$ cat src/rtl/power_isa_pkg.sv
// Shared Power ISA decode definitions: field widths, opcode/XO constants,
// register-use encodings and the decoded DQ-form entry layout.
package power_isa_pkg;

    localparam int opcodeWidth      = 6;
    localparam int regWidth         = 6;
    localparam int immWidth         = 64;
    localparam int instructionWidth = 32;
    localparam int tagWidth         = 8;

    localparam logic [opcodeWidth-1:0] OPC_LQ   = 6'd56;
    localparam logic [opcodeWidth-1:0] OPC_DQ61 = 6'd61;

    localparam logic [2:0] XO_LXV  = 3'd1;
    localparam logic [2:0] XO_STXV = 3'd5;

    typedef enum logic [1:0] {
        regImm       = 2'd0,
        regRead      = 2'd1,
        regWrite     = 2'd2,
        regReadWrite = 2'd3
    } reg_use_t;

    typedef enum logic [1:0] {
        DQ_LQ   = 2'd0,
        DQ_LXV  = 2'd1,
        DQ_STXV = 2'd2
    } dq_op_t;

    typedef struct packed {
        dq_op_t                op;
        logic [regWidth-1:0]   reg1;
        logic                  reg1_file;
        reg_use_t              reg1_use;
        logic [regWidth-1:0]   reg2;
        reg_use_t              reg2_use;
        logic [immWidth-1:0]   imm;
        logic                  illegal;
        logic [tagWidth-1:0]   tag;
    } dq_entry_t;

endpackage

$ cat src/rtl/dq_format_decoder_pipe_if.sv
// Fetch-side and issue-side handshake bundle of the DQ-form decoder.
// slave is the decoder's view, master is the driver/consumer view.
interface dq_format_decoder_pipe_if;

    logic                                          valid_i;
    logic [power_isa_pkg::instructionWidth-1:0]    instruction_i;
    logic [power_isa_pkg::tagWidth-1:0]            tag_i;
    logic                                          ready_o;
    logic                                          stall_o;

    logic                                          valid_o;
    logic                                          ready_i;
    logic [1:0]                                    op_o;
    logic [power_isa_pkg::regWidth-1:0]            reg1_o;
    logic [power_isa_pkg::regWidth-1:0]            reg2_o;
    logic                                          reg1File_o;
    logic [1:0]                                    reg1Use_o;
    logic [1:0]                                    reg2Use_o;
    logic [power_isa_pkg::immWidth-1:0]            imm_o;
    logic                                          illegal_o;
    logic [power_isa_pkg::tagWidth-1:0]            tag_o;
    logic [31:0]                                   decodeCount_o;

    modport slave (
        input  valid_i, instruction_i, tag_i, ready_i,
        output ready_o, stall_o, valid_o, op_o, reg1_o, reg2_o, reg1File_o,
               reg1Use_o, reg2Use_o, imm_o, illegal_o, tag_o, decodeCount_o
    );

    modport master (
        output valid_i, instruction_i, tag_i, ready_i,
        input  ready_o, stall_o, valid_o, op_o, reg1_o, reg2_o, reg1File_o,
               reg1Use_o, reg2Use_o, imm_o, illegal_o, tag_o, decodeCount_o
    );

endinterface

$ cat src/rtl/decode_fifo.sv
// Generic decoded-entry FIFO with flush, shared by the format decoders.
// The head is a registered read of the array, bypassed when a push lands in an empty queue.
module decode_fifo #(
    parameter int WIDTH = 8,
    parameter int DEPTH = 4
) (
    input  logic             clock_i,
    input  logic             reset_i,
    input  logic             flush_i,
    input  logic             push_i,
    input  logic [WIDTH-1:0] data_i,
    output logic             full_o,
    input  logic             pop_i,
    output logic             valid_o,
    output logic [WIDTH-1:0] data_o
);

    localparam int AW = (DEPTH > 1) ? $clog2(DEPTH) : 1;
    localparam logic [AW:0]   FULL_COUNT = (AW+1)'(DEPTH);
    localparam logic [AW:0]   CNT_ONE    = 1;
    localparam logic [AW-1:0] PTR_ONE    = 1;

    logic [WIDTH-1:0] mem_q [DEPTH];
    logic [AW-1:0]    wr_ptr_q, wr_ptr_d;
    logic [AW-1:0]    rd_ptr_q, rd_ptr_d;
    logic [AW:0]      count_q, count_d;
    logic [WIDTH-1:0] head_q, head_d;
    logic             do_push, do_pop;

    assign full_o  = (count_q == FULL_COUNT);
    assign valid_o = (count_q != '0);
    assign data_o  = head_q;

    // Flush outranks both push and pop.
    assign do_push = push_i & ~full_o & ~flush_i;
    assign do_pop  = pop_i & valid_o & ~flush_i;

    always_comb begin
        wr_ptr_d = wr_ptr_q;
        rd_ptr_d = rd_ptr_q;
        count_d  = count_q;
        head_d   = head_q;
        if (flush_i) begin
            wr_ptr_d = '0;
            rd_ptr_d = '0;
            count_d  = '0;
        end else begin
            if (do_push) wr_ptr_d = wr_ptr_q + PTR_ONE;
            if (do_pop)  rd_ptr_d = rd_ptr_q + PTR_ONE;
            if (do_push && !do_pop)      count_d = count_q + CNT_ONE;
            else if (!do_push && do_pop) count_d = count_q - CNT_ONE;
            // The incoming word becomes head only when nothing else remains ahead of it.
            if (do_push && ((count_q == '0) || ((count_q == CNT_ONE) && do_pop)))
                head_d = data_i;
            else if (count_d != '0)
                head_d = mem_q[rd_ptr_d];
        end
    end

    always_ff @(posedge clock_i) begin
        if (do_push) mem_q[wr_ptr_q] <= data_i;
    end

    always_ff @(posedge clock_i) begin
        if (reset_i) begin
            wr_ptr_q <= '0;
            rd_ptr_q <= '0;
            count_q  <= '0;
            head_q   <= '0;
        end else begin
            wr_ptr_q <= wr_ptr_d;
            rd_ptr_q <= rd_ptr_d;
            count_q  <= count_d;
            head_q   <= head_d;
        end
    end

endmodule

$ cat src/rtl/dq_format_decoder_pipe.sv
// DQ-form decoder (lq, lxv, stxv): combinational field decode into a
// buffered micro-op FIFO, plus a saturating count of decoded entries.
module dq_format_decoder_pipe
    import power_isa_pkg::*;
#(
    parameter int fifoDepth = 4
) (
    input  logic                     clock_i,
    input  logic                     reset_i,
    input  logic                     flush_i,
    dq_format_decoder_pipe_if.slave  bus
);

    logic [instructionWidth-1:0] instr;
    logic [opcodeWidth-1:0]      opcode;
    logic [4:0]                  rt, ra;
    logic [11:0]                 dq;
    logic [2:0]                  xo;
    logic                        tx;

    // ISA bit i lives at instr[31-i].
    assign instr  = bus.instruction_i;
    assign opcode = instr[31:26];
    assign rt     = instr[25:21];
    assign ra     = instr[20:16];
    assign dq     = instr[15:4];
    assign tx     = instr[3];
    assign xo     = instr[2:0];

    dq_entry_t entry;
    logic      is_dq;

    always_comb begin
        entry          = '0;
        is_dq          = 1'b0;
        entry.reg2     = {1'b0, ra};
        entry.reg2_use = (ra == 5'd0) ? regImm : regRead;
        entry.imm      = {{(immWidth-16){dq[11]}}, dq, 4'b0000};
        entry.tag      = bus.tag_i;
        case (opcode)
            OPC_LQ: begin
                is_dq           = 1'b1;
                entry.op        = DQ_LQ;
                entry.reg1      = {1'b0, rt};
                entry.reg1_file = 1'b0;
                entry.reg1_use  = regWrite;
                // lq targets an even/odd GPR pair that must not overlap the base.
                entry.illegal   = rt[0] | (rt == ra) | (instr[3:0] != 4'd0);
            end
            OPC_DQ61: begin
                entry.reg1      = {tx, rt};
                entry.reg1_file = 1'b1;
                if (xo == XO_LXV) begin
                    is_dq          = 1'b1;
                    entry.op       = DQ_LXV;
                    entry.reg1_use = regWrite;
                end else if (xo == XO_STXV) begin
                    is_dq          = 1'b1;
                    entry.op       = DQ_STXV;
                    entry.reg1_use = regRead;
                end
            end
            default: is_dq = 1'b0;
        endcase
    end

    logic      fifo_full, head_valid, push;
    dq_entry_t head;

    assign push = bus.valid_i & ~fifo_full & is_dq & ~flush_i;

    decode_fifo #(
        .WIDTH ($bits(dq_entry_t)),
        .DEPTH (fifoDepth)
    ) u_fifo (
        .clock_i (clock_i),
        .reset_i (reset_i),
        .flush_i (flush_i),
        .push_i  (push),
        .data_i  (entry),
        .full_o  (fifo_full),
        .pop_i   (bus.ready_i),
        .valid_o (head_valid),
        .data_o  (head)
    );

    logic [31:0] decode_count_q, decode_count_d;

    always_comb begin
        decode_count_d = decode_count_q;
        if (push && (decode_count_q != 32'hFFFF_FFFF))
            decode_count_d = decode_count_q + 32'd1;
    end

    always_ff @(posedge clock_i) begin
        if (reset_i) decode_count_q <= '0;
        else         decode_count_q <= decode_count_d;
    end

    assign bus.ready_o       = ~fifo_full;
    assign bus.stall_o       = fifo_full;
    assign bus.valid_o       = head_valid;
    assign bus.op_o          = head.op;
    assign bus.reg1_o        = head.reg1;
    assign bus.reg1File_o    = head.reg1_file;
    assign bus.reg1Use_o     = head.reg1_use;
    assign bus.reg2_o        = head.reg2;
    assign bus.reg2Use_o     = head.reg2_use;
    assign bus.imm_o         = head.imm;
    assign bus.illegal_o     = head.illegal;
    assign bus.tag_o         = head.tag;
    assign bus.decodeCount_o = decode_count_q;

endmodule
$ cat src/flat_wrapper.sv
// flat-port wrapper written by rule: the top's interface ports become plain ports
module dq_format_decoder_pipe_flat import power_isa_pkg::*;
#(
    parameter int fifoDepth = 4
)
  (clock_i, reset_i, flush_i, bus_valid_i, bus_instruction_i, bus_tag_i, bus_ready_i, bus_ready_o, bus_stall_o, bus_valid_o, bus_op_o, bus_reg1_o, bus_reg2_o, bus_reg1File_o, bus_reg1Use_o, bus_reg2Use_o, bus_imm_o, bus_illegal_o, bus_tag_o, bus_decodeCount_o);
  dq_format_decoder_pipe_if bus_i ();
  input  logic clock_i;
  input  logic reset_i;
  input  logic flush_i;
  input wire logic [$bits(bus_i.valid_i)-1:0] bus_valid_i;
  input wire logic [$bits(bus_i.instruction_i)-1:0] bus_instruction_i;
  input wire logic [$bits(bus_i.tag_i)-1:0] bus_tag_i;
  input wire logic [$bits(bus_i.ready_i)-1:0] bus_ready_i;
  output wire logic [$bits(bus_i.ready_o)-1:0] bus_ready_o;
  output wire logic [$bits(bus_i.stall_o)-1:0] bus_stall_o;
  output wire logic [$bits(bus_i.valid_o)-1:0] bus_valid_o;
  output wire logic [$bits(bus_i.op_o)-1:0] bus_op_o;
  output wire logic [$bits(bus_i.reg1_o)-1:0] bus_reg1_o;
  output wire logic [$bits(bus_i.reg2_o)-1:0] bus_reg2_o;
  output wire logic [$bits(bus_i.reg1File_o)-1:0] bus_reg1File_o;
  output wire logic [$bits(bus_i.reg1Use_o)-1:0] bus_reg1Use_o;
  output wire logic [$bits(bus_i.reg2Use_o)-1:0] bus_reg2Use_o;
  output wire logic [$bits(bus_i.imm_o)-1:0] bus_imm_o;
  output wire logic [$bits(bus_i.illegal_o)-1:0] bus_illegal_o;
  output wire logic [$bits(bus_i.tag_o)-1:0] bus_tag_o;
  output wire logic [$bits(bus_i.decodeCount_o)-1:0] bus_decodeCount_o;
  assign bus_i.valid_i = bus_valid_i;
  assign bus_i.instruction_i = bus_instruction_i;
  assign bus_i.tag_i = bus_tag_i;
  assign bus_i.ready_i = bus_ready_i;
  assign bus_ready_o = bus_i.ready_o;
  assign bus_stall_o = bus_i.stall_o;
  assign bus_valid_o = bus_i.valid_o;
  assign bus_op_o = bus_i.op_o;
  assign bus_reg1_o = bus_i.reg1_o;
  assign bus_reg2_o = bus_i.reg2_o;
  assign bus_reg1File_o = bus_i.reg1File_o;
  assign bus_reg1Use_o = bus_i.reg1Use_o;
  assign bus_reg2Use_o = bus_i.reg2Use_o;
  assign bus_imm_o = bus_i.imm_o;
  assign bus_illegal_o = bus_i.illegal_o;
  assign bus_tag_o = bus_i.tag_o;
  assign bus_decodeCount_o = bus_i.decodeCount_o;
  dq_format_decoder_pipe #(.fifoDepth(fifoDepth)) u_core (.clock_i(clock_i), .reset_i(reset_i), .flush_i(flush_i), .bus(bus_i));
endmodule
$ cat config.mk
export PLATFORM = ihp-sg13g2
export DESIGN_NAME = dq_format_decoder_pipe_flat
export DESIGN_NICKNAME = d
export VERILOG_FILES = /design/src/rtl/power_isa_pkg.sv /design/src/rtl/dq_format_decoder_pipe_if.sv /design/src/rtl/decode_fifo.sv /design/src/rtl/dq_format_decoder_pipe.sv /design/src/flat_wrapper.sv
export SDC_FILE = /design/constraint.sdc
export NUM_CORES = 1
export LEC_CHECK = 0
export BUFFER_PORTS_ARGS = -buffer_cell sg13g2_buf_4
export CORE_UTILIZATION = 60
export CTS_BUF_LIST = sg13g2_buf_4
export DETAILED_ROUTE_END_ITERATION = 7
export PLACE_DENSITY = 0.79
export REMOVE_ABC_BUFFERS = 1
export SYNTH_ARGS = -nofsm -noshare
export SYNTH_HDL_FRONTEND = slang
export SYNTH_HIERARCHICAL = 1
export SYNTH_SLANG_ARGS = --single-unit
$ cat constraint.sdc
create_clock -name clock_i -period 3.35 [get_ports clock_i]
set_input_delay 0.335 -clock clock_i [delete_from_list [all_inputs] [get_ports clock_i]]
set_output_delay 0.335 -clock clock_i [all_outputs]
set_load 0.02 [all_outputs]
# Word-level counts from Yosys, hierarchy flattened
# Memory sizes are Yosys's and may differ from the RTL's.
# Cells that the tools add are included.
# totals
reg_bits	131
mem_bits_rw	344
in_bits	45
output_inout_bits	127
wordCells	65
memories	1
# classes
add_sub_neg	5
eq_ne	8
n_mux	19
bitwise	11
n_reduce_logical	16
# memory_table
memory	depth	word_bits	read_ports	rd_clocked_by_memory_dff	write_ports	line_no	text
u_core.u_fifo.mem_q	4	86	1	0	1	decode_fifo.sv:23	logic [WIDTH-1:0] mem_q [DEPTH];
# ops
operator	count
$mux W92	2
$add A32 B1 Y32 const B	1
$ne A32 B32 Y1 const B	1
$pmux W11 S2	1
$eq A6 B6 Y1 const B	2
$mux W2	5
$mux W3	3
$and A1 B1 Y1	7
$mux W1	7
$eq A3 B1 Y1 const B	2
$eq A3 B3 Y1 const B	2
$reduce_bool A3 Y1	2
$eq A5 B5 Y1	1
$logic_and A1 B1 Y1	5
$logic_not A5 Y1	1
$add A2 B1 Y2 const B	2
$reduce_bool A4 Y1	1
$add A3 B1 Y3 const B	1
$logic_not A3 Y1	1
$sub A3 B1 Y3 const B	1
$logic_not A1 Y1	2
$not A1 Y1	2
$or A1 B1 Y1	2
$pmux W1 S2	1
other kinds (4)	4

# Depth between registers and ports, before layout
# Gate-level depths: netlist of the first run.
# depth
depth_word	16
ltp_mapped	17
ltp_nobuf	10

# Cells and area by module
# Netlist of the first run, hierarchy kept.
# modules_own_cells
module	n_inst	cells_per_inst	area_per_inst_um2	seq_area_each_um2
decode_fifo	1	2413	47281.6	22877.8
dq_format_decoder_pipe	1	258	3902.8	1567.6

# Worst setup path after synthesis of the first run
# OpenSTA, ideal clock, no wires.
# synth_path
kind	reg-to-reg
from	register u_core.u_fifo.count_q[0]
to	memory u_core/u_fifo/mem_q[1][32] in the netlist's numbering
setup_ns	0.118
arrival_time_ns	1.847
required_ns	3.232
setup_slack_ns	1.385
stages_incl_launch_ff	18
n_path_buf	7
synth_period_minus_slack_ns	1.965
cell_sequence	dfrbpq_1 -> buf_8 -> nor2_1 -> and2_1 -> nor4_1 -> buf_2 -> nand2_1 -> inv_1 -> buf_2 -> nand2b_2 -> a21oi_1 -> buf_4 -> nand2_1 -> or2_1 -> buf_4 -> buf_8 -> buf_8 -> mux2_1
# synth_via
elab_chain_len	9
# synth_rtl
item	line_no	text
start: declaration	decode_fifo.sv:26	logic [AW:0] count_q, count_d;
start signal: assignment	decode_fifo.sv:73	count_q <= count_d;
$eq A3 B3 Y1	decode_fifo.sv:30	assign full_o = (count_q == FULL_COUNT);
via bus_stall_o	flat_wrapper.sv:16	output wire logic [$bits(bus_i.stall_o)-1:0] bus_stall_o;
$not A1 Y1	dq_format_decoder_pipe.sv:70	assign push = bus.valid_i & ~fifo_full & is_dq & ~flush_i;
$and A1 B1 Y1 (3 in series)	dq_format_decoder_pipe.sv:70	
via u_core.push	dq_format_decoder_pipe.sv:67	logic fifo_full, head_valid, push;
$and A1 B1 Y1 (2 in series)	decode_fifo.sv:35	assign do_push = push_i & ~full_o & ~flush_i;
$mux W1	decode_fifo.sv:61	if (do_push) mem_q[wr_ptr_q] <= data_i;
$mux W1 (not written as such)	decode_fifo.sv:61	
end: declaration	decode_fifo.sv:23	
# The timed path passes the listed nets, and every way through them passes these cells.

# Final worst setup path of the first run
# layout_path
from	register u_core.u_fifo.count_q[1]
to	memory u_core/u_fifo/mem_q[2][72] in the netlist's numbering
# layout_via
elab_chain_len	9
# layout_rtl
item	line_no
$eq A3 B3 Y1	decode_fifo.sv:30
$not A1 Y1	dq_format_decoder_pipe.sv:70
$and A1 B1 Y1 (3 in series)	dq_format_decoder_pipe.sv:70
via u_core.push	dq_format_decoder_pipe.sv:67
$and A1 B1 Y1 (2 in series)	decode_fifo.sv:35
$mux W1	decode_fifo.sv:61
$mux W1 (not written as such)	decode_fifo.sv:61
# The timed path passes the listed nets, and every way through them passes these cells.

==> flow_summary.toml, run 1 <==
[detailed_routing]
avgViaCountPerCell = 6.20
drc_errors = 0
wl_metal3_mm = 45.5
vias = 22300
drt_iter0_drc = 1380
antenna_left = 0
drt-total-wl_mm = 103
wl_per_cell_um = 28.6
metal2_length_mm = 52.6
dr_wl_metal4_mm = 4.77
dr.pass1.iters = 5

[timing]
clock-skew-final_ns = 0.0218
rsz0062_at_grt = "no"
final.period_utilization = 0.890
drv_fanout = 1
slew_viol_final = 0
max_freq_mhz = 335
setup_tns_ns = 0
finalHoldViolCount = 0
timing.slew.headroom = 0.711
min_period_ns = 2.98
finalSetupViolCount = 0
tightest_slew_ns = 0.724

[grt]
antenna_found_initial = 0
overflow = 0
grt_max_degree = 17
grt_pass1_wl_mm = 160
gr-usage-all-layers = 0.125
grt_pass1_vias = 22700

[critical_path]
r2r-start = "u_core/u_fifo/count_q[1]"
worstRegToRegCells = 11
critPathArrivalTime_ns = 3.38
endpoint_kind = "register"
cp_common_cell = "buf_1"
path_class = "reg -> reg"
critPathMaxStageDelay_ns = 0.39
critPathMaxFanout = 8
cp_slowest_cell = "nand3b_1"
required_ns = 3.75
worstPathCellList = "nor2_1, and2_1, nor4_1, nand2_1, inv_1, nand2b_2, a21oi_1, nand3b_1, buf_1, buf_1, mux2_1"
r2r-end = "u_core/u_fifo/mem_q[2][72]"
reg2reg_slack_ns = 0.37
cp-start-kind = "register"

[status]
status = "complete, but fails checks"
violations = "max-fanout violations"

[cells_and_area]
final_area_um2 = 58600
nets = 3574
fillCellCount = 3809
finalNonFillerCells = 3594
antennaDiodeCount = 0
multi_input_area_um2 = 22500
utilization = 0.700
drive_gt1_frac = 0.149
area_delta_synth_final_pct = 14.5
seq_area_um2 = 24400

[clocking]
cts_sinks = 499
cts_root_buffer = "buf_4"
clk_latency_ns = 0.53
cts.clk_slew.worst_paths_ns = 0.05
cts_tree = "built"
cts_setup_buffers = 0
numCtsBuffers = 106
clk_path_buf_depth = 3
htree_levels = 4

[die]
die_h_um = 327
core_um2 = 83700
tap_cells = 0
row_count = 76
dieArea_um2 = 107000
die_w_um = 327
ios = 172
initial_utilization = 0.612

[placed_design]
place_inst = 3396
place_congestion = 0.492
port_buffers = 171
placed_cell_area_um2 = 56200
dp_hpwl_mm = 79.5

[synth]
synth_warnings = 5
synth_cell_types = 44
syn_area_per_cell_um2 = 19.2
seq_area_frac_synth = 0.478
ys_ff_latch = 499
netlist_area_um2 = 51200
synth_cells = 2671

[worst_hold_path]
hp-start = "reset_i"
hp-class = "in -> reg"
hold_path_depth = 4
min_to = "u_core/u_fifo/count_q[2]"

[power]
p_total_uw = 11300
powerDensity_nw_per_um2 = 193
ir_drop_uv = 6950
leakage_uw = 1.91

[job]
drv_cap = 0
critical path: cells and delay by family, from the launching register on:
family | cells | cell delay [ns]
flip-flops | 1 | 0.27
buffers and inverters | 3 | 0.66
AND/OR/NAND/NOR | 6 | 1.44
multiplexers | 1 | 0.18
AO/OA/AOI/OAI | 1 | 0.31
how the worst max path moves through the flow:
stage / startpoint / to
CTS: u_core/u_fifo/count_q[1] / u_core/u_fifo/data_o[55]
floorplan: bus_ready_i / u_core/u_fifo/data_o[0]
global placement: bus_instruction_i[0] / u_core/u_fifo/data_o[43]
finish: u_core/u_fifo/count_q[1] / u_core/u_fifo/mem_q[2][72]
detailed placement: u_core/u_fifo/count_q[1] / u_core/u_fifo/data_o[55]
global route: u_core/u_fifo/count_q[1] / u_core/u_fifo/mem_q[2][72]
synth_stat cells, drive strengths merged:
| cell type | number | share of area |
|---|---|---|
| o21ai | 124 | 0.022 |
| nand3b | 3 | 0.00074 |
| buf | 334 | 0.079 |
| a21oi | 387 | 0.079 |
| or2 | 4 | 0.00071 |
| tiehi | 2 | 0.00028 |
| tielo | 1 | 0.00014 |
| mux4 | 2 | 0.0015 |
| xor2 | 1 | 0.00028 |
| nor3 | 19 | 0.0037 |
| nand2b | 8 | 0.0016 |
| xnor2 | 7 | 0.0020 |
| or3 | 14 | 0.0037 |
| inv | 17 | 0.0019 |
| a22oi | 91 | 0.019 |
| nand2 | 110 | 0.016 |
| dfrbpq | 499 | 0.48 |
| dlygate4sd2 | 3 | 0.00085 |
| a21o | 93 | 0.023 |
| nand4 | 15 | 0.0032 |
| nand3 | 17 | 0.0030 |
| or4 | 8 | 0.0024 |
| and4 | 7 | 0.0021 |
| and3 | 182 | 0.045 |
| nor4 | 97 | 0.040 |
| a221oi | 4 | 0.0011 |
| nor2b | 20 | 0.0036 |
| mux2 | 381 | 0.14 |
| nor2 | 210 | 0.030 |
| and2 | 11 | 0.0019 |
per-stage QoR:
| step | worst slack (ns) | hold WS, ns |
|---|---|---|
| after CTS | 0.0876 | 0.00980 |
| final | 0.367 | 0.103 |
| after floorplan | -5.56 | 0.300 |
| after detailed placement | 0.126 | 0.308 |
| after global placement | 0.245 | 0.306 |
| after global routing | 0.130 | 0.0226 |
placed cells by master (no fill, tap or decap), drive strengths merged, types with 4 or more instances in the layout:
master,n
or3,14
or2,4
a21o,93
mux2,381
tiehi,499
and4,7
nor2b,20
dlygate4sd3,25
a21oi,387
or4,8
nand4,15
nand2b,8
and3,182
xnor2,7
buf,673
nand3,17
inv,77
nand2,110
nor2,210
a221oi,4
and2,11
o21ai,124
dfrbpq,499
a22oi,91
tielo,6
nor3,19
nor4,97
cell type report:
class / count / share of cell area
clock buffers: 113 / 0.0280
clock inverters: 60 / 0.00644
inverters: 17 / 0.00167
multi-input cells: 1815 / 0.385
flip-flops and latches: 499 / 0.417
tie cells: 505 / 0.0626
repair buffers: 585 / 0.0993
routing by layer:
metal,up-vias,share of wire,track usage
Metal5,-,0.0010,0
Metal4,13,0.046,0.00262
Metal3,807,0.44,0.197
Metal2,10300,0.51,0.309
Metal1,11200,-,-
state kept, by name, indices dropped and copies added (netlist names):
signal and count:
u_core/u_fifo/wr_ptr_q 2, u_core/bus.decodeCount_o 32, u_core/u_fifo/mem_q 368, u_core/u_fifo/rd_ptr_q 2
u_core/u_fifo/data_o 92, u_core/u_fifo/count_q 3
power by group:
group / switching (uW) / internal, uW
sequential: 29.8 / 8110
combinational: 227 / 121
clock: 1520 / 1310
total: 1780 / 9530
what timing repair did:
action                                  CTS  global route
hold endpoints to repair                 83             4
resized for setup                         0             1
hold buffers                             24             1
endpoints found under the setup margin    0            16
logic make-up after synthesis:
kind of cell / after synthesis / synth area share
buffers and inverters: 354 / 0.0817
DFF: 499 / 0.478
muxes: 383 / 0.137
AOI/OAI and AO/OA: 699 / 0.144
other: 3 / 0.000425
and+or+nand+nor: 725 / 0.157
xor gates and xnor gates: 8 / 0.00227
Power figures use the tool's default switching activity.
==> run 2: changes to the inputs <==
==> constraint.sdc (replaced) <==
create_clock -name clock_i -period 3.85 [get_ports clock_i]
set_input_delay 0.385 -clock clock_i [delete_from_list [all_inputs] [get_ports clock_i]]
set_output_delay 0.385 -clock clock_i [all_outputs]
set_load 0.02 [all_outputs]
==> flow_summary.toml, run 2 (synthesis results as in run 1) <==
[power]
ir_drop_uv = 4270
leakage_uw = 1.92
powerDensity_nw_per_um2 = 168

[detailed_routing]
drt_iter0_drc = 1381
avgViaCountPerCell = 6.18
drc_errors = 0
metal2_length_mm = 52.4
vias = 22100
top_layer = "Metal5"
antenna_left = 0
dr.pass1.iters = 5
dr_wl_metal4_mm = 4.66
drt-total-wl_mm = 103
wl_per_cell_um = 28.7
wl_metal3_mm = 45.8

[timing]
max_freq_mhz = 327
slew_viol_final = 0
rsz0062_at_grt = "no"
finalSetupViolCount = 0
clock-skew-final_ns = 0.0200
setup_tns_ns = 0
timing.slew.headroom = 0.662
finalWorstSetupSlack_ns = 0.792
drv_fanout = 1
final.period_utilization = 0.794
finalHoldViolCount = 0
min_period_ns = 3.06
fin_hold_ws_ns = 0.115
tightest_slew_ns = 0.847

[die]
row_count = 76
dieArea_um2 = 107000
tap_cells = 0
ios = 172
die_w_um = 327
initial_utilization = 0.612
die_h_um = 327
core_um2 = 83700

[placed_design]
dp_hpwl_mm = 79.0
place_inst = 3388
pre_cts_slack_ns = 0.834
place_congestion = 0.479
port_buffers = 171

[cells_and_area]
regMostFlops = "u_core/u_fifo/mem_q"
nets = 3565
drive_gt1_frac = 0.148
antennaDiodeCount = 0
finalNonFillerCells = 3584
largest_register_ffs = 368
area_delta_synth_final_pct = 14.2
layout_common_cells = "dfrbpq_1, tiehi, mux2_1"

[clocking]
post_cts_resized = 0
clk_path_buf_depth = 3
cts.clk_slew.worst_paths_ns = 0.05
numCtsBuffers = 105
clk_latency_ns = 0.53
htree_levels = 4
cts_sinks = 499
cts_tree = "built"
cts_root_buffer = "buf_4"

[critical_path]
cp_common_cell = "buf_1"
cp_slowest_cell = "nand3b_1"
critPathMaxStageDelay_ns = 0.53
critPathArrivalTime_ns = 3.46
endpoint_kind = "register"
critPathMaxFanout = 8
worstRegToRegCells = 11
cp-start-kind = "register"
required_ns = 4.25
worstPathCellList = "nor2_1, and2_1, nor4_1, nand2_1, inv_1, nand2b_2, a21oi_1, nand3b_1, buf_1, buf_1, mux2_1"
path_class = "reg -> reg"

[worst_hold_path]
hold_path_depth = 4
hp-class = "in -> reg"

[grt]
antenna_found_initial = 0
grt_pass1_wl_mm = 160
gr-usage-all-layers = 0.125
grt_pass1_vias = 22600
grt_max_degree = 17
overflow = 0

[job]
drv_cap = 0

[status]
status = "complete, but fails checks"
violations = "max-fanout violations"
## run 2: cell count changes in the layout (fill, tap and decap cells not counted), sizes merged
cell | before | now
buf | 673 | 665
inv | 77 | 75
## run 2: per-layer routing
| metal | global-route usage | vias up |
|---|---|---|
| Metal3 | 0.199 | 793 |
| Metal1 | - | 11200 |
| Metal2 | 0.305 | 10100 |
| Metal5 | 0 | - |
| Metal4 | 0.00476 | 4 |
## run 2: timing repair
action / 4_1_cts / 5_1_grt
hold buffers: 1 / 24
hold endpoints to repair: 1 / 80
endpoints found under the setup margin: 0 / 0
setup buffers: 0 / 0
## run 2: area by class of cell
cell class	count	area, um^2
Clock buffer	113	1640
Clock inverter	58	361
Fill cell	3789	25200
Inverter	17	98.0
Multi-Input combinational cell	1815	22500
Sequential cell	499	24400
Tie cell	505	3670
Timing Repair Buffer	577	5730
## run 2: power breakdown
| part | switching (uW) | internal (uW) |
|---|---|---|
| clock | 1320 | 1130 |
| combinational | 196 | 104 |
| sequential | 25.8 | 7050 |
## run 2: path summary, 6_finish.rpt
path	from	to	slack, ns
worst max-delay path	u_core/u_fifo/count_q[1]	u_core/u_fifo/mem_q[2][59]	0.79
worst min-delay path	flush_i	u_core/u_fifo/count_q[2]	0.11
worst max register to register	u_core/u_fifo/count_q[1]	u_core/u_fifo/mem_q[2][59]	0.79
worst min register to register	u_core/bus.decodeCount_o[31]	u_core/bus.decodeCount_o[31]	0.33
## run 2: critical path: cells and delay by family, from the launching register on
kind | cells | cell delay [ns]
AOI/OAI and AO/OA | 1 | 0.26
muxes | 1 | 0.18
buffers and inverters | 3 | 0.67
and+or+nand+nor | 6 | 1.52
DFF | 1 | 0.27
## run 2: through the flow
stage | util | instance area, um^2 | power (uW)
after global placement | 0.670 | 56100 | 7430
after detailed placement | 0.670 | 56100 | 7440
after floorplan | - | 50700 | 7300
final | 0.699 | 58500 | 9830
after global routing | 0.699 | 58500 | 10100
after CTS | 0.694 | 58100 | 9820
==> run 3: changes to the inputs <==
--- a/config.mk
+++ b/config.mk
@@ -6,10 +6,10 @@
 export NUM_CORES = 1
 export LEC_CHECK = 0
 export BUFFER_PORTS_ARGS = -buffer_cell sg13g2_buf_4
-export CORE_UTILIZATION = 60
+export CORE_UTILIZATION = 59
 export CTS_BUF_LIST = sg13g2_buf_4
 export DETAILED_ROUTE_END_ITERATION = 7
-export PLACE_DENSITY = 0.79
+export PLACE_DENSITY = 0.81
 export REMOVE_ABC_BUFFERS = 1
 export SYNTH_ARGS = -nofsm -noshare
 export SYNTH_HDL_FRONTEND = slang
==> constraint.sdc (replaced) <==
create_clock -name clock_i -period 2.6 [get_ports clock_i]
set_input_delay 0.26 -clock clock_i [delete_from_list [all_inputs] [get_ports clock_i]]
set_output_delay 0.26 -clock clock_i [all_outputs]
set_load 0.02 [all_outputs]
==> flow_summary.toml, run 3 (synthesis results as in run 1) <==
[timing]
tightest_slew_ns = 0.490
slew_viol_final = 0
finalHoldViolCount = 0
min_period_ns = 2.37
fin_hold_ws_ns = 0.0691
clock-skew-final_ns = 0.0240
max_freq_mhz = 422
final.period_utilization = 0.912
drv_fanout = 1
rsz0062_at_grt = "no"
timing.slew.headroom = 0.804
finalSetupViolCount = 0

[cells_and_area]
nets = 3592
regMostFlops = "u_core/u_fifo/mem_q"
drive_gt1_frac = 0.160
fillCellCount = 3874
finalNonFillerCells = 3612
area_delta_synth_final_pct = 15.2
layout_common_cells = "dfrbpq_1, tiehi, mux2_1"
largest_register_ffs = 368
antennaDiodeCount = 0
final_area_um2 = 59000

[detailed_routing]
wl_per_cell_um = 28.9
drc_errors = 0
avgViaCountPerCell = 6.22
antenna_left = 0
dr.pass1.iters = 5
vias = 22500
drt_iter0_drc = 1491
drt-total-wl_mm = 104

[clocking]
htree_levels = 4
numCtsBuffers = 105
cts_tree = "built"
cts.clk_slew.worst_paths_ns = 0.05
post_cts_resized = 0
cts_root_buffer = "buf_4"
clk_path_buf_depth = 3
clk_latency_ns = 0.54
cts_sinks = 499

[grt]
antenna_found_initial = 0
grt_pass1_vias = 22800
grt_pass1_wl_mm = 163
gr-usage-all-layers = 0.125
overflow = 0
grt_max_degree = 17

[critical_path]
cp-start-kind = "register"
critPathMaxStageDelay_ns = 0.27
worstRegToRegCells = 13
critPathArrivalTime_ns = 2.77
worstPathCellList = "nor2_1, and2_1, nor4_1, nand2_1, inv_1, nand3_1, o21ai_1, buf_2, buf_2, buf_1, o21ai_1, a21oi_1, a21o_1"
worst-path-buf-inv = 4
endpoint_kind = "register"
path_class = "reg -> reg"
critPathMaxFanout = 8
reg2reg_slack_ns = 0.23
crit_family = "simple AND/OR/NAND/NOR gates"
cp_slowest_cell = "dfrbpq_1"
r2r-end = "u_core/u_fifo/data_o[46]"
r2r-start = "u_core/u_fifo/count_q[1]"
required_ns = 3.00

[status]
violations = "max-fanout violations"
status = "complete, but fails checks"

[power]
powerDensity_nw_per_um2 = 247
leakage_uw = 2.03
ir_drop_uv = 7600
p_total_uw = 14600

[worst_hold_path]
hp-start = "bus_instruction_i[3]"
hp-class = "in -> reg"
hold_path_depth = 3
min_to = "u_core/u_fifo/mem_q[1][89]"

[placed_design]
place_congestion = 0.482
port_buffers = 171
placed_cell_area_um2 = 56500
place_inst = 3412
dp_hpwl_mm = 79.3

[die]
core_um2 = 85600
dieArea_um2 = 109000
row_count = 77
initial_utilization = 0.598
die_h_um = 330
tap_cells = 0
ios = 172
die_w_um = 330

[job]
drv_cap = 0
-- run 3: changes by cell type in the layout (fill, tap and decap cells not counted), sizes merged --
cell,change
inv,+1
dlygate4sd3,+2
buf,+25
-- run 3: worst max path at each step --
stage	startpoint	cells past startpoint	slack, ns	end
final	u_core/u_fifo/count_q[1]	13	0.23	u_core/u_fifo/data_o[46]
after global routing	u_core/u_fifo/count_q[1]	13	0.06	u_core/u_fifo/data_o[46]
after CTS	u_core/u_fifo/count_q[1]	11	0.08	u_core/u_fifo/mem_q[2][17]
after detailed placement	u_core/u_fifo/count_q[1]	11	0.09	u_core/u_fifo/mem_q[2][17]
after global placement	u_core/u_fifo/count_q[1]	11	0.20	u_core/u_fifo/mem_q[2][63]
after floorplan	bus_ready_i	5	-6.24	u_core/u_fifo/data_o[0]
-- run 3: through the flow --
step	setup TNS [ns]	setup WS (ns)	utilization
6_report	0	0.229	0.689
5_1_grt	0	0.0608	0.689
4_1_cts	0	0.0799	0.688
3_5_place_dp	0	0.0933	0.660
3_3_place_gp	0	0.195	0.660
2_1_floorplan	-1611.26	-6.24	-
-- run 3: area by class of cell --
class                      instances  area [um^2]  share of cell area
clock buffer                     113         1640              0.0278
inverter                          17         98.0             0.00166
multi-input combinational       1815        22500               0.382
sequential                       499        24400               0.414
tie                              505         3670              0.0621
clock inverter                    59          357             0.00606
timing repair buffer             604         6250               0.106
-- run 3: report_power, final --
group          switching (uW)  internal (uW)
combinational             296            159
sequential               38.5          10400
clock                    1980           1680
-- run 3: worst min-delay path, delay by kind of cell --
family                 cells  cell delay, ns
AND/OR/NAND/NOR            1            0.12
multiplexers               1            0.13
buffers and inverters      1            0.06
-- run 3: layer usage --
metal   share of wire  wire length [um]  track usage
Metal2           0.52             54700        0.314
Metal3           0.43             45100        0.193
Metal4          0.043              4460      0.00351
Metal5         0.0020               213     0.000763
-- run 3: what timing repair did --
| action | in CTS | in global routing |
|---|---|---|
| setup buffers | 0 | 1 |
| hold buffers | 26 | 1 |
| hold endpoints to repair | 122 | 1 |
| setup endpoints to repair | 0 | 80 |
